<file path="config.mk">
export PLATFORM = asap7
export DESIGN_NAME = ram_sp_req_ctrl
export DESIGN_NICKNAME = d
export VERILOG_FILES = /design/src/rtl/ram_sp_pkg.sv /design/src/rtl/ram_sp_rsp_buf.sv /design/src/rtl/ram_sp_req_ctrl.sv
export SDC_FILE = /design/constraint.sdc
export NUM_CORES = 1
export LEC_CHECK = 0
export ABC_AREA = 1
export BUFFER_PORTS_ARGS = -buffer_cell BUFx2_ASAP7_75t_R
export CAP_MARGIN = 15
export CORE_ASPECT_RATIO = 0.7
export CORE_MARGIN = 3
export CORE_UTILIZATION = 49
export CORNER = TC
export DETAILED_ROUTE_END_ITERATION = 10
export GPL_TIMING_DRIVEN = 0
export PLACE_DENSITY = 0.79
export SLEW_MARGIN = 20
export SYNTH_ARGS = -nofsm -noshare
export SYNTH_HDL_FRONTEND = slang
export SYNTH_SLANG_ARGS = --single-unit
</file>
<file path="constraint.sdc">
# times in ps, capacitances in fF
create_clock -name clk -period 480 [get_ports clk]
set_input_delay 96 -clock clk [delete_from_list [all_inputs] [get_ports clk]]
set_output_delay 96 -clock clk [all_outputs]
set_load 0.5 [all_outputs]
</file>
<file path="src/rtl/ram_sp_pkg.sv">
`default_nettype none
// ============================================================================
// Module      : ram_sp_pkg
// Description : Shared types for the single-port RAM request front-end.
//               Controller state encoding and arbiter grant encoding.
// Revision    : 1.0 - initial release
// ============================================================================
package ram_sp_pkg;

  // Controller sequence: one idle cycle, RAM fill, then normal traffic.
  typedef enum logic [1:0] {
    IDLE = 2'd0,
    INIT = 2'd1,
    RUN  = 2'd2
  } ctrl_state_t;

  // Encoding of the last-granted channel held by the round-robin arbiter.
  localparam logic GRANT_WR = 1'b0;
  localparam logic GRANT_RD = 1'b1;

endpackage : ram_sp_pkg
`default_nettype wire

</file>
<file path="src/rtl/ram_sp_rsp_buf.sv">
`default_nettype none
// ============================================================================
// Module      : ram_sp_rsp_buf
// Description : Two-entry read-response FIFO. The head entry is always at
//               r_data0 so the output holds its last value while empty.
// Ports       : clk, rst_n        - clock, async active-low reset
//               i_push/i_push_data - write one entry
//               i_pop              - remove head entry (ignored when empty)
//               o_valid/o_data     - head entry and its valid flag
//               o_occupancy        - number of stored entries (0..2)
// Revision    : 1.0 - initial release
// ============================================================================
module ram_sp_rsp_buf #(
  parameter int DATA_WIDTH = 4
) (
  input  logic                  clk,
  input  logic                  rst_n,
  input  logic                  i_push,
  input  logic [DATA_WIDTH-1:0] i_push_data,
  input  logic                  i_pop,
  output logic                  o_valid,
  output logic [DATA_WIDTH-1:0] o_data,
  output logic [1:0]            o_occupancy
);

  logic [DATA_WIDTH-1:0] r_data0;
  logic [DATA_WIDTH-1:0] r_data1;
  logic [1:0]            r_occ;
  logic                  w_pop;

  assign w_pop       = i_pop & (r_occ != 2'd0);
  assign o_valid     = (r_occ != 2'd0);
  assign o_data      = r_data0;
  assign o_occupancy = r_occ;

  always_ff @(posedge clk or negedge rst_n) begin
    if (!rst_n) begin
      r_data0 <= '0;
      r_data1 <= '0;
      r_occ   <= 2'd0;
    end else begin
      if (w_pop) begin
        if (r_occ == 2'd2) begin
          // Second entry moves up; an arriving push refills the tail slot.
          r_data0 <= r_data1;
          if (i_push) begin
            r_data1 <= i_push_data;
          end
        end else if (i_push) begin
          // Single entry popped and replaced in the same cycle.
          r_data0 <= i_push_data;
        end
      end else if (i_push) begin
        if (r_occ == 2'd0) begin
          r_data0 <= i_push_data;
        end else begin
          r_data1 <= i_push_data;
        end
      end
      r_occ <= r_occ + 2'(i_push) - 2'(w_pop);
    end
  end

endmodule : ram_sp_rsp_buf
`default_nettype wire

</file>
<file path="src/rtl/ram_sp_req_ctrl.sv">
`default_nettype none
// ============================================================================
// Module      : ram_sp_req_ctrl
// Description : Request front-end for a single-port synchronous RAM. Fills
//               the RAM with INIT_VALUE after reset, then arbitrates write
//               and read channels round-robin onto the RAM port and returns
//               read data through a 2-entry response buffer.
// Ports       : clk, rst_n                        - clock, async reset
//               init_done                         - fill sequence complete
//               wr_valid/wr_ready/wr_addr/wr_data - write requests
//               rd_valid/rd_ready/rd_addr         - read requests
//               rsp_valid/rsp_ready/rsp_data      - read responses
//               ram_we/ram_re/ram_addr/ram_wdata  - RAM port drive
//               ram_rdata                         - RAM data (1-cycle latency)
// Revision    : 1.0 - initial release
// ============================================================================
module ram_sp_req_ctrl
  import ram_sp_pkg::*;
#(
  parameter int                    DATA_WIDTH = 4,
  parameter int                    ADDR_WIDTH = 4,
  parameter int                    RAM_DEPTH  = 1 << ADDR_WIDTH,
  parameter logic [DATA_WIDTH-1:0] INIT_VALUE = '0
) (
  input  logic                  clk,
  input  logic                  rst_n,
  output logic                  init_done,
  input  logic                  wr_valid,
  output logic                  wr_ready,
  input  logic [ADDR_WIDTH-1:0] wr_addr,
  input  logic [DATA_WIDTH-1:0] wr_data,
  input  logic                  rd_valid,
  output logic                  rd_ready,
  input  logic [ADDR_WIDTH-1:0] rd_addr,
  output logic                  rsp_valid,
  input  logic                  rsp_ready,
  output logic [DATA_WIDTH-1:0] rsp_data,
  output logic                  ram_we,
  output logic                  ram_re,
  output logic [ADDR_WIDTH-1:0] ram_addr,
  output logic [DATA_WIDTH-1:0] ram_wdata,
  input  logic [DATA_WIDTH-1:0] ram_rdata
);

  localparam logic [ADDR_WIDTH-1:0] c_init_last = ADDR_WIDTH'(RAM_DEPTH - 1);

  ctrl_state_t           r_state;
  logic [ADDR_WIDTH-1:0] r_init_cnt;
  logic                  r_last_grant;
  logic                  r_inflight;
  logic [ADDR_WIDTH-1:0] r_hold_addr;
  logic [DATA_WIDTH-1:0] r_hold_wdata;

  logic                  w_run;
  logic [1:0]            w_occ;
  logic                  w_pop;
  logic                  w_rd_adm;
  logic                  w_wr_req;
  logic                  w_rd_req;
  logic                  w_gnt_wr;
  logic                  w_gnt_rd;

  assign w_run     = (r_state == RUN);
  assign init_done = w_run;
  assign w_pop     = rsp_valid & rsp_ready;

  // A read may issue only if, after this cycle's pop, the entries already
  // buffered plus the one still in the RAM pipeline leave room for it.
  assign w_rd_adm = ({1'b0, w_occ} + {2'b00, r_inflight}) < (3'd2 + {2'b00, w_pop});

  assign w_wr_req = w_run & wr_valid;
  assign w_rd_req = w_run & rd_valid & w_rd_adm;

  // Round-robin: on contention the channel that did not win last time wins.
  assign w_gnt_wr = w_wr_req & (~w_rd_req | (r_last_grant == GRANT_RD));
  assign w_gnt_rd = w_rd_req & (~w_wr_req | (r_last_grant == GRANT_WR));

  assign wr_ready = w_gnt_wr;
  assign rd_ready = w_gnt_rd;

  // RAM port drive; address and data hold their previous value when idle.
  always_comb begin
    ram_we    = 1'b0;
    ram_re    = 1'b0;
    ram_addr  = r_hold_addr;
    ram_wdata = r_hold_wdata;
    case (r_state)
      IDLE: begin
        ram_addr  = '0;
        ram_wdata = '0;
      end
      INIT: begin
        ram_we    = 1'b1;
        ram_addr  = r_init_cnt;
        ram_wdata = INIT_VALUE;
      end
      RUN: begin
        if (w_gnt_wr) begin
          ram_we    = 1'b1;
          ram_addr  = wr_addr;
          ram_wdata = wr_data;
        end else if (w_gnt_rd) begin
          ram_re    = 1'b1;
          ram_addr  = rd_addr;
        end
      end
      default: begin
        ram_addr  = '0;
        ram_wdata = '0;
      end
    endcase
  end

  always_ff @(posedge clk or negedge rst_n) begin
    if (!rst_n) begin
      r_state      <= IDLE;
      r_init_cnt   <= '0;
      r_last_grant <= GRANT_RD;
      r_inflight   <= 1'b0;
      r_hold_addr  <= '0;
      r_hold_wdata <= '0;
    end else begin
      r_hold_addr  <= ram_addr;
      r_hold_wdata <= ram_wdata;
      r_inflight   <= w_gnt_rd;
      case (r_state)
        IDLE: begin
          r_init_cnt <= '0;
          r_state    <= INIT;
        end
        INIT: begin
          if (r_init_cnt == c_init_last) begin
            r_state <= RUN;
          end else begin
            r_init_cnt <= r_init_cnt + 1'b1;
          end
        end
        RUN: begin
          if (w_gnt_wr) begin
            r_last_grant <= GRANT_WR;
          end else if (w_gnt_rd) begin
            r_last_grant <= GRANT_RD;
          end
        end
        default: r_state <= IDLE;
      endcase
    end
  end

  // RAM read data is valid the cycle after ram_re, i.e. while r_inflight.
  ram_sp_rsp_buf #(
    .DATA_WIDTH (DATA_WIDTH)
  ) u_rsp_buf (
    .clk         (clk),
    .rst_n       (rst_n),
    .i_push      (r_inflight),
    .i_push_data (ram_rdata),
    .i_pop       (rsp_ready),
    .o_valid     (rsp_valid),
    .o_data      (rsp_data),
    .o_occupancy (w_occ)
  );

endmodule : ram_sp_req_ctrl
`default_nettype wire

</file>
<file path="asap7_excerpts/config.mk">
# Excerpt of asap7/config.mk
# A value set with ?= is a default, which the design's own settings replace.
export DONT_USE_CELLS          = *x1p*_ASAP7* *xp*_ASAP7*
export DONT_USE_CELLS          += SDF* ICG*
export MIN_ROUTING_LAYER       ?= M2
export MIN_CLK_ROUTING_LAYER   ?= M4
export MAX_ROUTING_LAYER       ?= M7
</file>
<file path="asap7_excerpts/tech.lef">
# Excerpt of asap7/lef/asap7_tech_1x_201209.lef
LAYER M1
  TYPE ROUTING ;
  DIRECTION VERTICAL ;
  PITCH 0.036 ;
  WIDTH 0.018 ;
END M1
LAYER M2
  TYPE ROUTING ;
  DIRECTION HORIZONTAL ;
  WIDTH 0.018 ;
  PITCH 0.045 0.036 ;
END M2
LAYER M3
  TYPE ROUTING ;
  DIRECTION VERTICAL ;
  PITCH 0.036 ;
  WIDTH 0.018 ;
END M3
LAYER M4
  TYPE ROUTING ;
  DIRECTION HORIZONTAL ;
  PITCH 0.048 ;
  WIDTH 0.024 ;
END M4
LAYER M5
  TYPE ROUTING ;
  DIRECTION VERTICAL ;
  PITCH 0.048 ;
  WIDTH 0.024 ;
END M5
LAYER M6
  TYPE ROUTING ;
  DIRECTION HORIZONTAL ;
  PITCH 0.064 ;
  WIDTH 0.032 ;
END M6
LAYER M7
  TYPE ROUTING ;
  DIRECTION VERTICAL ;
  PITCH 0.064 ;
  WIDTH 0.032 ;
  TYPE ROUTING ;
  DIRECTION VERTICAL ;
END M7
# Excerpt of asap7/lef/asap7sc7p5t_28_R_1x_220121a.lef
SITE asap7sc7p5t
  CLASS CORE ;
  SIZE 0.054 BY 0.270 ;
END asap7sc7p5t
</file>
<file path="asap7_excerpts/setRC.tcl">
# Excerpt of asap7/setRC.tcl
# kohm/um and fF/um, for estimates until the routed wires are extracted.
set_layer_rc -layer M2 -resistance 4.62311E-02 -capacitance 1.84542E-01
set_layer_rc -layer M3 -resistance 3.63251E-02 -capacitance 1.53955E-01
set_layer_rc -layer M4 -resistance 2.03083E-02 -capacitance 1.89434E-01
set_layer_rc -layer M5 -resistance 1.93005E-02 -capacitance 1.71593E-01
set_layer_rc -layer M6 -resistance 1.18619E-02 -capacitance 1.76146E-01
set_layer_rc -layer M7 -resistance 1.25311E-02 -capacitance 1.47030E-01
set_wire_rc -signal -resistance 3.23151E-02 -capacitance 1.73323E-01
set_wire_rc -clock -resistance 5.13971E-02 -capacitance 1.44549E-01
</file>
<file path="asap7_excerpts/cells.lib">
/* Parts of the Liberty data used for synthesis and timing (excerpt, values as in the source).
   Cells: for some kinds of gate, the type with the most total area after synthesis (run 1). Some
   cells of the worst setup path after synthesis (run 1) are included. Some of that path's arcs have
   their delay table, with only the index points near the path's slews and loads. The other tables
   are samples, cut to their first index points. Units and nominal conditions, the same in each
   file, are given once. Other cells, attributes and tables are omitted. */
/* asap7/lib/NLDM/asap7sc7p5t_AO_RVT_TT_nldm_211120.lib.gz */
library (asap7sc7p5t_AO_RVT_TT_nldm_211120) {
  delay_model : table_lookup;
  capacitive_load_unit (1,ff);
  leakage_power_unit : "1pW";
  time_unit : "1ps";
  voltage_unit : "1V";
  input_threshold_pct_fall : 50;
  input_threshold_pct_rise : 50;
  nom_temperature : 25;
  nom_voltage : 0.7;
  output_threshold_pct_fall : 50;
  output_threshold_pct_rise : 50;
  slew_lower_threshold_pct_fall : 10;
  slew_lower_threshold_pct_rise : 10;
  slew_upper_threshold_pct_fall : 90;
  slew_upper_threshold_pct_rise : 90;
  operating_conditions (PVT_0P7V_25C) {
    process : 1;
    temperature : 25;
    voltage : 0.7;
  }
  cell (AOI21x1_ASAP7_75t_R) {
    area : 0.11664;
    leakage_power () {
      value : 126.959;
    }
    pin (Y) {
      direction : output;
      function : "(!A1 * !B) + (!A2 * !B)";
      max_capacitance : 23.04;
    }
    pin (A1) {
      direction : input;
      capacitance : 1.11252;
      rise_capacitance : 1.09883;
      fall_capacitance : 1.11252;
    }
    pin (A2) {
      direction : input;
      capacitance : 0.963289;
      rise_capacitance : 0.963289;
      fall_capacitance : 0.962465;
    }
    pin (B) {
      direction : input;
      capacitance : 1.13437;
      rise_capacitance : 1.13437;
      fall_capacitance : 1.1324;
    }
  }
}
/* asap7/lib/NLDM/asap7sc7p5t_INVBUF_RVT_TT_nldm_220122.lib.gz */
library (asap7sc7p5t_INVBUF_RVT_TT_nldm_211120) {
  lu_table_template (delay_template_7x7_x1) {
    variable_1 : input_net_transition;
    variable_2 : total_output_net_capacitance;
  }
  cell (INVx1_ASAP7_75t_R) {
    area : 0.04374;
    leakage_power () {
      value : 51.1588;
    }
    pin (Y) {
      direction : output;
      function : "!A";
      max_capacitance : 46.08;
    }
    pin (A) {
      direction : input;
      capacitance : 0.619928;
      rise_capacitance : 0.619928;
      fall_capacitance : 0.619647;
    }
  }
  cell (INVx3_ASAP7_75t_R) {
    area : 0.0729;
    pin (Y) {
      direction : output;
      function : "!A";
      max_capacitance : 92.16;
      timing () {
        related_pin : "A";
        timing_sense : negative_unate;
        timing_type : combinational;
        cell_rise (delay_template_7x7_x1) {
          index_1 ("40, 80");
          index_2 ("2.88, 5.76");
          values ( \
            "17.0825, 23.2044", \
            "23.0968, 31.5099" \
          );
        }
      }
    }
    pin (A) {
      direction : input;
      capacitance : 1.76686;
      rise_capacitance : 1.76574;
      fall_capacitance : 1.76686;
    }
  }
}
/* asap7/lib/NLDM/asap7sc7p5t_OA_RVT_TT_nldm_211120.lib.gz */
library (asap7sc7p5t_OA_RVT_TT_nldm_211120) {
  lu_table_template (delay_template_7x7_x1) {
    variable_1 : input_net_transition;
    variable_2 : total_output_net_capacitance;
  }
  cell (OAI21x1_ASAP7_75t_R) {
    area : 0.11664;
    leakage_power () {
      value : 140.085;
    }
    pin (Y) {
      direction : output;
      function : "(!A1 * !A2) + (!B)";
      max_capacitance : 46.08;
      timing () {
        related_pin : "A2";
        timing_sense : negative_unate;
        timing_type : combinational;
        cell_rise (delay_template_7x7_x1) {
          index_1 ("40, 80, 160");
          index_2 ("2.88, 5.76, 11.52");
          values ( \
            "27.9083, 39.3948, 61.8334", \
            "35.5232, 49.1045, 72.5953", \
            "46.4939, 63.1631, 91.4179" \
          );
        }
      }
    }
    pin (A1) {
      direction : input;
      capacitance : 1.1124;
      rise_capacitance : 1.1124;
      fall_capacitance : 1.09705;
    }
    pin (A2) {
      direction : input;
      capacitance : 0.952497;
      rise_capacitance : 0.952497;
      fall_capacitance : 0.952422;
    }
    pin (B) {
      direction : input;
      capacitance : 1.25069;
      rise_capacitance : 1.24855;
      fall_capacitance : 1.25069;
    }
  }
}
/* asap7/lib/NLDM/asap7sc7p5t_SEQ_RVT_TT_nldm_220123.lib */
library (asap7sc7p5t_SEQ_RVT_TT_nldm_220123) {
  lu_table_template (delay_template_7x7) {
    variable_1 : input_net_transition;
    variable_2 : total_output_net_capacitance;
  }
  power_lut_template (passive_power_template_7x1) {
    variable_1 : input_transition_time;
  }
  cell (DFFASRHQNx1_ASAP7_75t_R) {
    area : 0.37908;
    leakage_power () {
      value : 288.555;
    }
    pin (QN) {
      direction : output;
      function : "IQN";
      max_capacitance : 46.08;
      timing () {
        related_pin : "CLK";
        timing_sense : non_unate;
        timing_type : rising_edge;
        cell_fall (delay_template_7x7) {
          index_1 ("5, 10");
          index_2 ("2.88, 5.76");
          values ( \
            "67.2161, 80.6453", \
            "68.9454, 82.3745" \
          );
        }
      }
    }
    pin (CLK) {
      direction : input;
      capacitance : 0.462899;
      rise_capacitance : 0.462899;
      fall_capacitance : 0.461096;
      internal_power () {
        when : "(!D * !RESETN * !SETN * !QN)";
        rise_power (passive_power_template_7x1) {
          index_1 ("5, 10");
          values ( \
            "0.267014, 0.264108" \
          );
        }
      }
    }
    pin (D) {
      direction : input;
      capacitance : 0.561679;
      rise_capacitance : 0.561679;
      fall_capacitance : 0.558755;
    }
    pin (RESETN) {
      direction : input;
      capacitance : 0.73979;
      rise_capacitance : 0.73979;
      fall_capacitance : 0.737324;
    }
    pin (SETN) {
      direction : input;
      capacitance : 1.07945;
      rise_capacitance : 1.07724;
      fall_capacitance : 1.07945;
    }
    ff (IQN,IQNN) {
      clear : "!SETN";
      clocked_on : "CLK";
      next_state : "!D";
      preset : "!RESETN";
    }
  }
}
/* asap7/lib/NLDM/asap7sc7p5t_SIMPLE_RVT_TT_nldm_211120.lib.gz */
library (asap7sc7p5t_SIMPLE_RVT_TT_nldm_211120) {
  lu_table_template (delay_template_7x7_x1) {
    variable_1 : input_net_transition;
    variable_2 : total_output_net_capacitance;
  }
  cell (NAND2x1_ASAP7_75t_R) {
    area : 0.08748;
    leakage_power () {
      value : 91.2355;
    }
    pin (Y) {
      direction : output;
      function : "(!A) + (!B)";
      max_capacitance : 46.08;
    }
    pin (A) {
      direction : input;
      capacitance : 0.990183;
      rise_capacitance : 0.990183;
      fall_capacitance : 0.953971;
    }
    pin (B) {
      direction : input;
      capacitance : 0.990331;
      rise_capacitance : 0.988843;
      fall_capacitance : 0.990331;
    }
  }
  cell (NAND2x2_ASAP7_75t_R) {
    area : 0.1458;
    pin (Y) {
      direction : output;
      function : "(!A) + (!B)";
      max_capacitance : 92.16;
      timing () {
        related_pin : "B";
        timing_sense : negative_unate;
        timing_type : combinational;
        cell_fall (delay_template_7x7_x1) {
          index_1 ("20, 40");
          index_2 ("1.44, 2.88, 5.76");
          values ( \
            "10.3667, 13.2746, 17.8812", \
            "13.0418, 17.0663, 23.338" \
          );
        }
      }
    }
    pin (A) {
      direction : input;
      capacitance : 1.92205;
      rise_capacitance : 1.92205;
      fall_capacitance : 1.84754;
    }
    pin (B) {
      direction : input;
      capacitance : 2.03952;
      rise_capacitance : 2.03814;
      fall_capacitance : 2.03952;
    }
  }
  cell (NOR2x1_ASAP7_75t_R) {
    area : 0.08748;
    pin (Y) {
      direction : output;
      function : "(!A * !B)";
      max_capacitance : 46.08;
      timing () {
        related_pin : "B";
        timing_sense : negative_unate;
        timing_type : combinational;
        cell_rise (delay_template_7x7_x1) {
          index_1 ("20, 40");
          index_2 ("0.72, 1.44");
          values ( \
            "12.2779, 15.8252", \
            "15.6756, 20.4139" \
          );
        }
      }
    }
    pin (A) {
      direction : input;
      capacitance : 1.00136;
      rise_capacitance : 0.963743;
      fall_capacitance : 1.00136;
    }
    pin (B) {
      direction : input;
      capacitance : 1.01718;
      rise_capacitance : 1.01718;
      fall_capacitance : 1.01471;
    }
  }
}
</file>
Word level (Yosys, flattened, before mapping)
Cells that the tools add are included.

operators by class
  add/subtract/negate cells = 5
  reductions and logical operators = 13
  magnitude comparators = 1
  bitwise operators = 12
  mux-type cells = 25
  equality and inequality tests = 9

operators with widths
  kind                 number
  $mux 4               14
  $pmux 4 s2           2
  $reduce_bool 2->1    6
  $ne 2x2->1 const B   4
  $and 1x1->1          6
  $mux 1               6
  $pmux 2 s3           1
  $reduce_and 2->1     3
  $add 4x1->4 const B  1
  $eq 2x2->1 const B   2
  $eq 4x4->1 const B   1
  $logic_not 2->1      2
  $not 1->1            4
  $reduce_and 4->1     1
  $add 2x1->3          1
  $add 2x1->3 const A  1
  $lt 3x3->1           1
  $reduce_and 3->1     1
  $add 2x1->2          1
  $eq 2x1->1 const B   1
  $mux 2               1
  $ne 2x1->1 const B   1
  $or 1x1->1           2
  $pmux 1 s2           1
  $sub 2x1->2          1

storage, ports and cells
  output and inout bits = 18
  flip-flop bits (word level) = 26

Logic depth before layout (Yosys ltp)
Gate-level depths: netlist (run 1).

  depth after elaboration = 10
  mapped depth = 8
  depth with buffers taken out = 7

Cells and area by module
A second synthesis (run 1) with hierarchy kept.

unflattened totals
  cell total of the unflattened synthesis = 172
  area total of the unflattened synthesis = 24.655 um^2

modules (own cells, without submodules)
  module           cells an instance  instances  area an instance (um^2)
  ram_sp_req_ctrl  104                1          15.105
  ram_sp_rsp_buf   68                 1          9.550

Worst setup path after synthesis (run 1)
No wires, ideal clock.

  path type = register to output
  start point = register r_state[1]
  end point = output port ram_wdata[0]
  path slack = 137.4 ps
  cell stages (with the launch flop) = 9
  path buffers = 1
  data required time = 384.0 ps
  data arrival time = 246.6 ps
  cell sequence = DFFASRHQNx1 -> INVx3 -> NAND2x2 -> NOR2x1 -> OAI21x1 -> OAI21x1 -> BUFx6f -> OAI21x1 -> AOI21x1

on the way
  longest elaborated chain between the ends = 8

RTL lines
  item                      line                                          RTL
  start: declaration        ram_sp_req_ctrl.sv:47                         ctrl_state_t r_state;
  start signal: assignment  ram_sp_req_ctrl.sv:116                        r_state <= IDLE;
  start signal: assignment  ram_sp_req_ctrl.sv:129                        r_state <= INIT;
  start signal: assignment  ram_sp_req_ctrl.sv:133                        r_state <= RUN;
  $eq 2x2->1 *              ram_sp_req_ctrl.sv:63, ram_sp_req_ctrl.sv:87
  $and 1x1->1 (2 in a row)  ram_sp_req_ctrl.sv:72                         assign w_rd_req = w_run & rd_valid & w_rd_adm;
  $not 1->1                 ram_sp_req_ctrl.sv:75                         assign w_gnt_wr = w_wr_req & (~w_rd_req | (r_last_grant == GRANT_RD));
  $or 1x1->1                ram_sp_req_ctrl.sv:75
  $and 1x1->1               ram_sp_req_ctrl.sv:75
  $mux 4                    ram_sp_req_ctrl.sv:98                         if (w_gnt_wr) begin
  $mux 4 *                  ram_sp_req_ctrl.sv:87                         case (r_state)
  end: declaration          ram_sp_req_ctrl.sv:41                         output logic [DATA_WIDTH-1:0] ram_wdata,

Every way passes the cells marked *; elsewhere a longest branch is shown, timed or not.

Worst setup path in the final report (run 1)
Ends and elaborated chain as after synthesis.

Cells and area after synthesis (run 1), for the excerpt's cell types
cells by type
  cell                           number  area of all instances (um^2)
  DFFASRHQNx1                    26      9.856
  OAI21x1                        22      2.566
  AOI21x1                        13      1.516
  NAND2x1                        15      1.312
  INVx1                          24      1.050
  NOR2x1                         9       0.787
  NAND2x2                        1       0.146
  INVx3                          1       0.073
  types not in the excerpt (15)  43      4.797
  total                          154     22.103

Worst setup path after synthesis (run 1), arc by arc
No wires, ideal clock.

launch
  path type = register to output
  clock arrival at the launching flip-flop = 0.0 ps

arcs
  cell         pins       edges         slew at the input (ps)  fanout  load capacitance (fF)  arc delay (ps)
  DFFASRHQNx1  CLK -> QN  rise -> fall  0.0                     4       4.30                   72.1
  INVx3        A -> Y     fall -> rise  47.2                    3       4.35                   21.5
  NAND2x2      B -> Y     rise -> fall  24.6                    4       4.34                   16.7
  NOR2x1       B -> Y     fall -> rise  22.9                    1       1.25                   15.5
  OAI21x1      B -> Y     rise -> fall  18.9                    6       5.78                   27.3
  OAI21x1      A2 -> Y    fall -> rise  44.0                    4       4.06                   33.4
  BUFx6f       A -> Y     rise -> rise  46.2                    10      9.60                   31.1
  OAI21x1      A2 -> Y    rise -> fall  19.3                    1       1.13                   12.3
  AOI21x1      B -> Y     fall -> rise  21.2                    2       1.06                   16.6

end of the path
  data arrival time = 246.6 ps
  data required time = 384.0 ps
  path slack = 137.4 ps

==> impl_metrics.tcl, run 1 <==
set metrics [dict create \
    status "finished, final reports clean" \
    floorplan.core_area_um2 41.0 \
    critPathRequiredTime_ps 384 \
    overflow 0 \
    skew_ps 4.44 \
    power_density_nw_per_um2 9060 \
    via_count_of_the_first_global_routing_pass 1499 \
    yosysWarningCount 1 \
    pre_cts_ws_ps 72.9 \
    worstPathCellList "INVx3 > NAND2x2 > NOR2x1 > OAI21x1 > OAI21x1 > BUFx6f > OAI21x1 > AOI21x1 > BUFx2" \
    critPathLaunchType "register" \
    max_cap_viol_count 0 \
    fin_crit_sh 0.937 \
    cts_root_buf "BUFx2_ASAP7_75t_R" \
    clock_sinks 26 \
    cts_resized 0 \
    antenna_left 0 \
    finalMaxSlewViolations 0 \
    netlist-cell-type-count 23 \
    cpMostUsedCell "OAI21x1_ASAP7_75t_R" \
    area_of_the_die_um2 163 \
    path_class "register to output port" \
    syn_area_cell_um2 0.144 \
    ctsLongestPathBuffers 2 \
    num_vias 1494 \
    area_growth_syn_to_layout_pct 23.5 \
    post-route-worst-setup-slack_ps 30.2 \
    power.leakage_nw 18.6 \
    ir_drop_v 0.00277 \
    wire_length_of_the_first_global_routing_pass_um 748 \
    worstSetupEndpointType "output port" \
    drt_iter0_markers 23 \
    placement_rows 19 \
    n_antenna_cell 0 \
    fmax_mhz 2220 \
    ios 39 \
    cp_max_fo 10 \
    route.detailed.drc 0 \
    layout_commonest_cell "BUFx2_ASAP7_75t_R" \
    setup_tns_ps 0 \
    final_hold_viol_count 0 \
    dieHeight_um 11.6 \
    cpPeakStageDelay_ps 88 \
    synth.yosys.seq_area_share 0.446 \
    fp.dieW_um 14.0 \
    nets 243 \
    drive_above_1_share 0.286 \
    finalWirelength_um 466 \
    syn-cell-area_um2 22.1 \
    postSynthCellCount 154 \
    ys_ff_latch 26 \
    start_util 0.539 \
    cts_hold_buf 0 \
    grt_start_max_net_pins 27 \
    grt_setup_unrepaired "false" \
    globalplace.congestion 0.553 \
    critPathArrivalTime_ps 354 \
    hold_path_class "register to register" \
    buffer_ports.inserted 38 \
    mostFrequentLayoutCells "BUFx2_ASAP7_75t_R, DFFASRHQNx1_ASAP7_75t_R, TIEHIx1_ASAP7_75t_R, INVx1_ASAP7_75t_R, OAI21x1_ASAP7_75t_R" \
    slew_headroom 0.640 \
    finalSetupViolations 0 \
    detailedPlacementHpwl_um 398 \
    routed_via_density 5.79 \
    track_usage 0.0359 \
    cts_htree_levels 1 \
    cp_slowest_cell "DFFASRHQNx1_ASAP7_75t_R" \
    firstDrtPassIters 2 \
    worst_path_clk_slew_ps 41 \
    cts_tree "done" \
    detail_route.wl_per_cell_um 1.81 \
    clkLatencyLatePin_ps 50 \
    numCtsBuffers 3 \
    tightest_slew_ps 115 \
    post-cts-setup-buffers 0 \
    finalWorstPathRequiredPeriod_ps 450 \
]
per-layer routing:
layer | wire length, µm | track usage | part of all wire | up-vias
M3 | 182 | 0.0574 | 0.39 | 66
M5 | 40 | 0.0178 | 0.086 | 0
M7 | 0 | 0 | 0 | -
M4 | 76 | 0.0351 | 0.16 | 24
M2 | 167 | 0.0695 | 0.36 | 804
M1 | - | - | - | 600
M6 | 0 | 0 | 0 | 0
worst max-delay path, delay by kind of cell, from the launching register on:
kind,cells,cell delay [ps]
compound gates,4,98
flops,1,88
buf+inv,3,77
simple gates,2,36
state kept, by name (all words and copies together), names as in the netlist:
signal / flops
u_rsp_buf.o_data: 4
r_hold_wdata: 4
r_hold_addr: 4
r_last_grant: 1
u_rsp_buf.r_data1: 4
r_init_cnt: 4
r_inflight: 1
u_rsp_buf.o_occupancy: 2
r_state: 2
synth_stat cells:
cell / number / area [µm²]
OR3x1_ASAP7_75t_R: 2 / 0.175
NAND2x1_ASAP7_75t_R: 15 / 1.31
TIEHIx1_ASAP7_75t_R: 1 / 0.0437
NAND3x1_ASAP7_75t_R: 6 / 0.962
AOI21x1_ASAP7_75t_R: 13 / 1.52
AND2x2_ASAP7_75t_R: 6 / 0.525
AOI211x1_ASAP7_75t_R: 1 / 0.175
AO22x1_ASAP7_75t_R: 2 / 0.262
NOR3x1_ASAP7_75t_R: 1 / 0.160
OA21x2_ASAP7_75t_R: 4 / 0.408
INVx2_ASAP7_75t_R: 1 / 0.0583
BUFx6f_ASAP7_75t_R: 2 / 0.292
INVx1_ASAP7_75t_R: 24 / 1.05
BUFx3_ASAP7_75t_R: 1 / 0.0875
OAI21x1_ASAP7_75t_R: 22 / 2.57
BUFx2_ASAP7_75t_R: 2 / 0.146
INVx3_ASAP7_75t_R: 1 / 0.0729
NOR2x2_ASAP7_75t_R: 1 / 0.146
NAND2x2_ASAP7_75t_R: 1 / 0.146
AO21x1_ASAP7_75t_R: 10 / 0.875
NOR2x1_ASAP7_75t_R: 9 / 0.787
DFFASRHQNx1_ASAP7_75t_R: 26 / 9.86
XOR2x2_ASAP7_75t_R: 3 / 0.481
metrics by stage:
| step | area [µm²] | std cells | utilization | power, mW | hold WS [ps] |
|---|---|---|---|---|---|
| 3_3_place_gp | 27.1 | 255 | 0.660 | 0.225 | 55.3 |
| 2_1_floorplan | 23.2 | 179 | - | 0.194 | 54.2 |
| 3_5_place_dp | 27.1 | 255 | 0.660 | 0.227 | 55.7 |
| 5_1_grt | 27.3 | 258 | 0.666 | 0.260 | 55.6 |
| 6_report | 27.3 | 258 | 0.666 | 0.247 | 54.1 |
| 4_1_cts | 27.3 | 258 | 0.666 | 0.250 | 54.5 |
path summary, 6_finish.rpt:
path / start / to / slack, ps / cells past startpoint
min in group asynchronous: rst_n / u_rsp_buf.o_data[2] / 56 / 1
max reg2reg: r_state[1] / r_hold_addr[2] / 180 / 8
max: r_state[1] / ram_wdata[0] / 30 / 9
min: u_rsp_buf.o_data[2] / u_rsp_buf.o_data[2] / 54 / 1
min reg2reg: u_rsp_buf.o_data[2] / u_rsp_buf.o_data[2] / 54 / 1
max in group asynchronous: rst_n / r_last_grant / 364 / 1
layout make-up:
class	instances	area, µm²
Buffer	5	0.525
Clock buffer	3	0.219
Sequential cell	26	9.86
Tap cell	38	1.11
Fill cell	216	13.7
Multi-Input combinational cell	96	10.5
Timing Repair Buffer	38	2.77
Inverter	26	1.18
Tie cell	26	1.14
cell families (layout without fill, tap and decap cells):
logic type | after synthesis | in the layout | share of synthesized area
xor+xnor | 3 | 3 | 0.0218
flops | 26 | 26 | 0.446
buf+inv | 31 | 72 | 0.0772
simple gates | 41 | 41 | 0.191
compound gates | 52 | 52 | 0.263
other cells | 1 | 26 | 0.00198
power breakdown:
part           internal, mW  switching [mW]  total (mW)
clock network       0.00658          0.0178      0.0244
logic                0.0563          0.0650       0.121
registers            0.0891          0.0123       0.101
total                 0.152          0.0951       0.247
No activity file was read; power rests on OpenSTA's default activity.
==> run 2: changes to the inputs <==
- BUFFER_PORTS_ARGS: -buffer_cell BUFx2_ASAP7_75t_R -> -buffer_cell BUFx4_ASAP7_75t_R
==> impl_metrics.tcl, run 2 (synthesis results as in run 1) <==
set metrics [dict create \
    finalWorstPathRequiredPeriod_ps 456 \
    clock_sinks 26 \
    wire_length_of_the_first_global_routing_pass_um 780 \
    power.leakage_nw 20.9 \
    nets 243 \
    detail_route.wl_per_cell_um 1.88 \
    finalSetupViolations 0 \
    final_cells 259 \
    regToRegStartpoint "r_state[1]" \
    finalWirelength_um 487 \
    cts_root_buf "BUFx2_ASAP7_75t_R" \
    firstDrtPassIters 2 \
    ctsLongestPathBuffers 2 \
    ir_drop_v 0.00295 \
    mostFrequentLayoutCells "BUFx4_ASAP7_75t_R, DFFASRHQNx1_ASAP7_75t_R, TIEHIx1_ASAP7_75t_R, INVx1_ASAP7_75t_R, OAI21x1_ASAP7_75t_R" \
    ios 39 \
    final_hold_viol_count 0 \
    fin_crit_sh 0.950 \
    critPathRequiredTime_ps 384 \
    drive_above_1_share 0.290 \
    power_density_nw_per_um2 9340 \
    floorplan.core_area_um2 41.0 \
    routed_via_density 6.01 \
    fmax_mhz 2190 \
    buffer_ports.inserted 38 \
    area_growth_syn_to_layout_pct 29.3 \
    critPathArrivalTime_ps 360 \
    detailedPlacementHpwl_um 420 \
    grt_start_max_net_pins 27 \
    r2r_cells 8 \
    post-cts-setup-buffers 0 \
    antenna_left 0 \
    dp_cells 255 \
    skew_ps 4.91 \
    cp_max_fo 10 \
    m2_wl_um 175 \
    worst_setup_path_endpoint "ram_wdata[2]" \
    worstSetupEndpointType "output port" \
    critical_path.startpoint "r_state[1]" \
    path_class "register to output port" \
    critPathLaunchType "register" \
    via_count_of_the_first_global_routing_pass 1537 \
    slew_headroom 0.701 \
    dieHeight_um 11.6 \
    cts_resized 0 \
    track_usage 0.0375 \
    placement_rows 19 \
    timing.hold.ws_ps 46.5 \
    hold_path_class "primary input to async pin" \
    num_vias 1556 \
    globalplace.congestion 0.546 \
    rrSetupSlack_ps 180 \
    numCtsBuffers 3 \
    wl_m3_um 195 \
    worst_path_clk_slew_ps 43 \
    overflow 0 \
    cts_hold_buf 0 \
    tightest_slew_ps 95.6 \
    r2r-end "r_hold_addr[2]" \
    cts_htree_levels 1 \
    route.detailed.drc 0 \
    n_antenna_cell 0 \
    setup_tns_ps 0 \
    fp.dieW_um 14.0 \
    route.m4.wl_um 70 \
    grt_setup_unrepaired "false" \
    finalMaxSlewViolations 0 \
    cts_tree "done" \
    area_of_the_die_um2 163 \
    layout_commonest_cell "BUFx4_ASAP7_75t_R" \
    start_util 0.539 \
    status "finished, final reports clean" \
    drt_iter0_markers 36 \
    clkLatencyLatePin_ps 51 \
    max_cap_viol_count 0 \
]
-- run 2: metrics by stage --
stage          instance area (µm²)  setup WS (ps)  utilization  power (mW)
6_report                      28.6           24.0        0.697       0.267
5_1_grt                       28.6           7.87        0.697       0.279
4_1_cts                       28.6           25.3        0.697       0.270
3_5_place_dp                  28.2           65.8        0.687       0.239
3_3_place_gp                  28.2           70.3        0.687       0.237
2_1_floorplan                 23.2            137            -       0.194
-- run 2: per-layer routing --
| layer | vias up | share of wire | global-route usage |
|---|---|---|---|
| M6 | 0 | 0 | 0 |
| M1 | 601 | - | - |
| M7 | - | 0 | 0 |
| M5 | 0 | 0.092 | 0.0200 |
| M2 | 842 | 0.36 | 0.0756 |
| M3 | 87 | 0.40 | 0.0613 |
| M4 | 26 | 0.14 | 0.0300 |
-- run 2: area by class of cell --
class                   count  area, µm²
repair buffers             38       3.88
fillers                   212       12.4
flip-flops and latches     26       9.86
plain buffers               5      0.525
clock buffers               4      0.394
tie cells                  26       1.14
well taps                  38       1.11
multi-input cells          96       10.5
inverters                  26       1.18
-- run 2: worst min path at each step --
stage                    start                       end  slack (ps)
6_report                 rst_n       u_rsp_buf.o_data[2]          47
5_1_grt                  rst_n  u_rsp_buf.o_occupancy[0]          44
4_1_cts                  rst_n                r_inflight          47
3_5_place_dp   r_hold_wdata[0]           r_hold_wdata[0]          56
3_3_place_gp   r_hold_wdata[2]           r_hold_wdata[2]          55
2_1_floorplan  r_hold_wdata[0]           r_hold_wdata[0]          54
-- run 2: report_power, final --
| group | internal [mW] | switching, mW | leakage, nW | total [mW] |
|---|---|---|---|---|
| registers | 0.0891 | 0.0123 | 4.80 | 0.101 |
| clock network | 0.0135 | 0.0187 | 0.443 | 0.0322 |
| logic | 0.0678 | 0.0655 | 15.7 | 0.133 |
-- run 2: critical path, cell delays in order, from the launching register on --
cell	delay (ps)
DFFASRHQNx1_ASAP7_75t_R	87
INVx3_ASAP7_75t_R	24
NAND2x2_ASAP7_75t_R	20
NOR2x1_ASAP7_75t_R	17
OAI21x1_ASAP7_75t_R	30
OAI21x1_ASAP7_75t_R	36
BUFx6f_ASAP7_75t_R	32
OAI21x1_ASAP7_75t_R	13
AOI21x1_ASAP7_75t_R	18
BUFx4_ASAP7_75t_R	27
==> run 3: changes to the inputs <==
- PLACE_DENSITY: 0.79 -> 0.81
==> impl_metrics.tcl, run 3 (synthesis results as in run 1) <==
set metrics [dict create \
    detail_route.wl_per_cell_um 1.81 \
    path_class "register to output port" \
    cts_htree_levels 1 \
    dieHeight_um 11.6 \
    n_antenna_cell 0 \
    cpPeakStageDelay_ps 88 \
    worstPathCellList "INVx3 > NAND2x2 > NOR2x1 > OAI21x1 > OAI21x1 > BUFx6f > OAI21x1 > OAI21x1 > BUFx4" \
    cts_tree "done" \
    cpMostUsedCell "OAI21x1_ASAP7_75t_R" \
    fp.dieW_um 14.0 \
    track_usage 0.0360 \
    finalWirelength_um 469 \
    final_hold_viol_count 0 \
    mostFrequentLayoutCells "BUFx4_ASAP7_75t_R, DFFASRHQNx1_ASAP7_75t_R, TIEHIx1_ASAP7_75t_R, INVx1_ASAP7_75t_R, OAI21x1_ASAP7_75t_R" \
    placement_rows 19 \
    grt_setup_unrepaired "false" \
    slew_headroom 0.692 \
    num_vias 1538 \
    grt_start_max_net_pins 27 \
    clkLatencyLatePin_ps 52 \
    power.leakage_nw 20.8 \
    buffer_ports.inserted 38 \
    drive_above_1_share 0.290 \
    hold_path_class "primary input to async pin" \
    via_count_of_the_first_global_routing_pass 1508 \
    cp_slowest_cell "DFFASRHQNx1_ASAP7_75t_R" \
    max_cap_viol_count 0 \
    ios 39 \
    nets 243 \
    fin_crit_sh 0.958 \
    cts_root_buf "BUFx2_ASAP7_75t_R" \
    fmax_mhz 2180 \
    cts_resized 0 \
    status "finished, final reports clean" \
    worstSetupEndpointType "output port" \
    critPathLaunchType "register" \
    start_util 0.539 \
    ir_drop_v 0.00311 \
    finalWorstPathRequiredPeriod_ps 460 \
    area_growth_syn_to_layout_pct 28.8 \
    overflow 0 \
    post-cts-setup-buffers 0 \
    skew_ps 5.35 \
    globalplace.congestion 0.578 \
    tightest_slew_ps 98.4 \
    critPathRequiredTime_ps 384 \
    finalSetupViolations 0 \
    worst_path_clk_slew_ps 47 \
    critPathArrivalTime_ps 364 \
    design_area_um2 28.5 \
    floorplan.core_area_um2 41.0 \
    power_density_nw_per_um2 9220 \
    wire_length_of_the_first_global_routing_pass_um 755 \
    setup_tns_ps 0 \
    finalMaxSlewViolations 0 \
    placement.cell_area_um2 28.2 \
    num-fill-cells 216 \
    cts_hold_buf 0 \
    antenna_left 0 \
    area_of_the_die_um2 163 \
    post-route-util 0.695 \
    routed_via_density 5.94 \
    clock_sinks 26 \
    firstDrtPassIters 2 \
    ctsLongestPathBuffers 2 \
    detailedPlacementHpwl_um 405 \
    cp_max_fo 10 \
    drt_iter0_markers 47 \
    layout_commonest_cell "BUFx4_ASAP7_75t_R" \
    numCtsBuffers 3 \
    route.detailed.drc 0 \
    timing.hold.ws_ps 42.4 \
]
## run 3: per-layer routing
layer	wire length, µm	GRT usage	vias up	share of wire
M1	-	-	601	-
M2	153	0.0668	812	0.33
M3	209	0.0663	92	0.45
M4	70	0.0286	33	0.15
M5	36	0.0165	0	0.077
M6	0	0	0	0
M7	0	0	-	0
## run 3: power breakdown
group / internal (mW) / switching (mW) / total [mW] / leakage (nW)
combinational: 0.0678 / 0.0657 / 0.133 / 15.7
sequential: 0.0891 / 0.0123 / 0.101 / 4.80
clock: 0.00742 / 0.0201 / 0.0275 / 0.281
## run 3: path summary, 6_finish.rpt
path	cells after the start	slack, ps	from	to
max in group asynchronous	1	389	rst_n	r_last_grant
setup / recovery	9	20	r_state[1]	ram_addr[2]
min in group clk	1	54	r_hold_wdata[3]	r_hold_wdata[3]
hold / removal	1	42	rst_n	r_init_cnt[1]
setup reg to reg	8	177	r_state[1]	r_hold_addr[2]
hold reg to reg	1	54	r_hold_wdata[3]	r_hold_wdata[3]
## run 3: critical path, delay by kind of cell (launching register included)
kind                   cells  cell delay [ps]
buffers and inverters      3               84
AO/OA/AOI/OAI              4              101
AND/OR/NAND/NOR            2               35
flip-flops                 1               88
## run 3: cell type report
| class | count | area, µm² | share of cell area |
|---|---|---|---|
| Inverter | 26 | 1.18 | 0.0415 |
| Buffer | 5 | 0.525 | 0.0184 |
| Multi-Input combinational cell | 96 | 10.5 | 0.369 |
| Tap cell | 38 | 1.11 | 0.0389 |
| Clock buffer | 3 | 0.219 | 0.00768 |
| Timing Repair Buffer | 38 | 3.88 | 0.136 |
| Clock inverter | 1 | 0.0729 | 0.00256 |
| Tie cell | 26 | 1.14 | 0.0399 |
| Sequential cell | 26 | 9.86 | 0.346 |
## run 3: stage by stage
step                power [mW]  cells  setup slack [ps]
floorplan                0.194    179               137
global placement         0.237    255              65.6
detailed placement       0.239    255              64.1
CTS                      0.265    259              19.6
global route             0.274    259              4.70
finish                   0.262    259              20.3
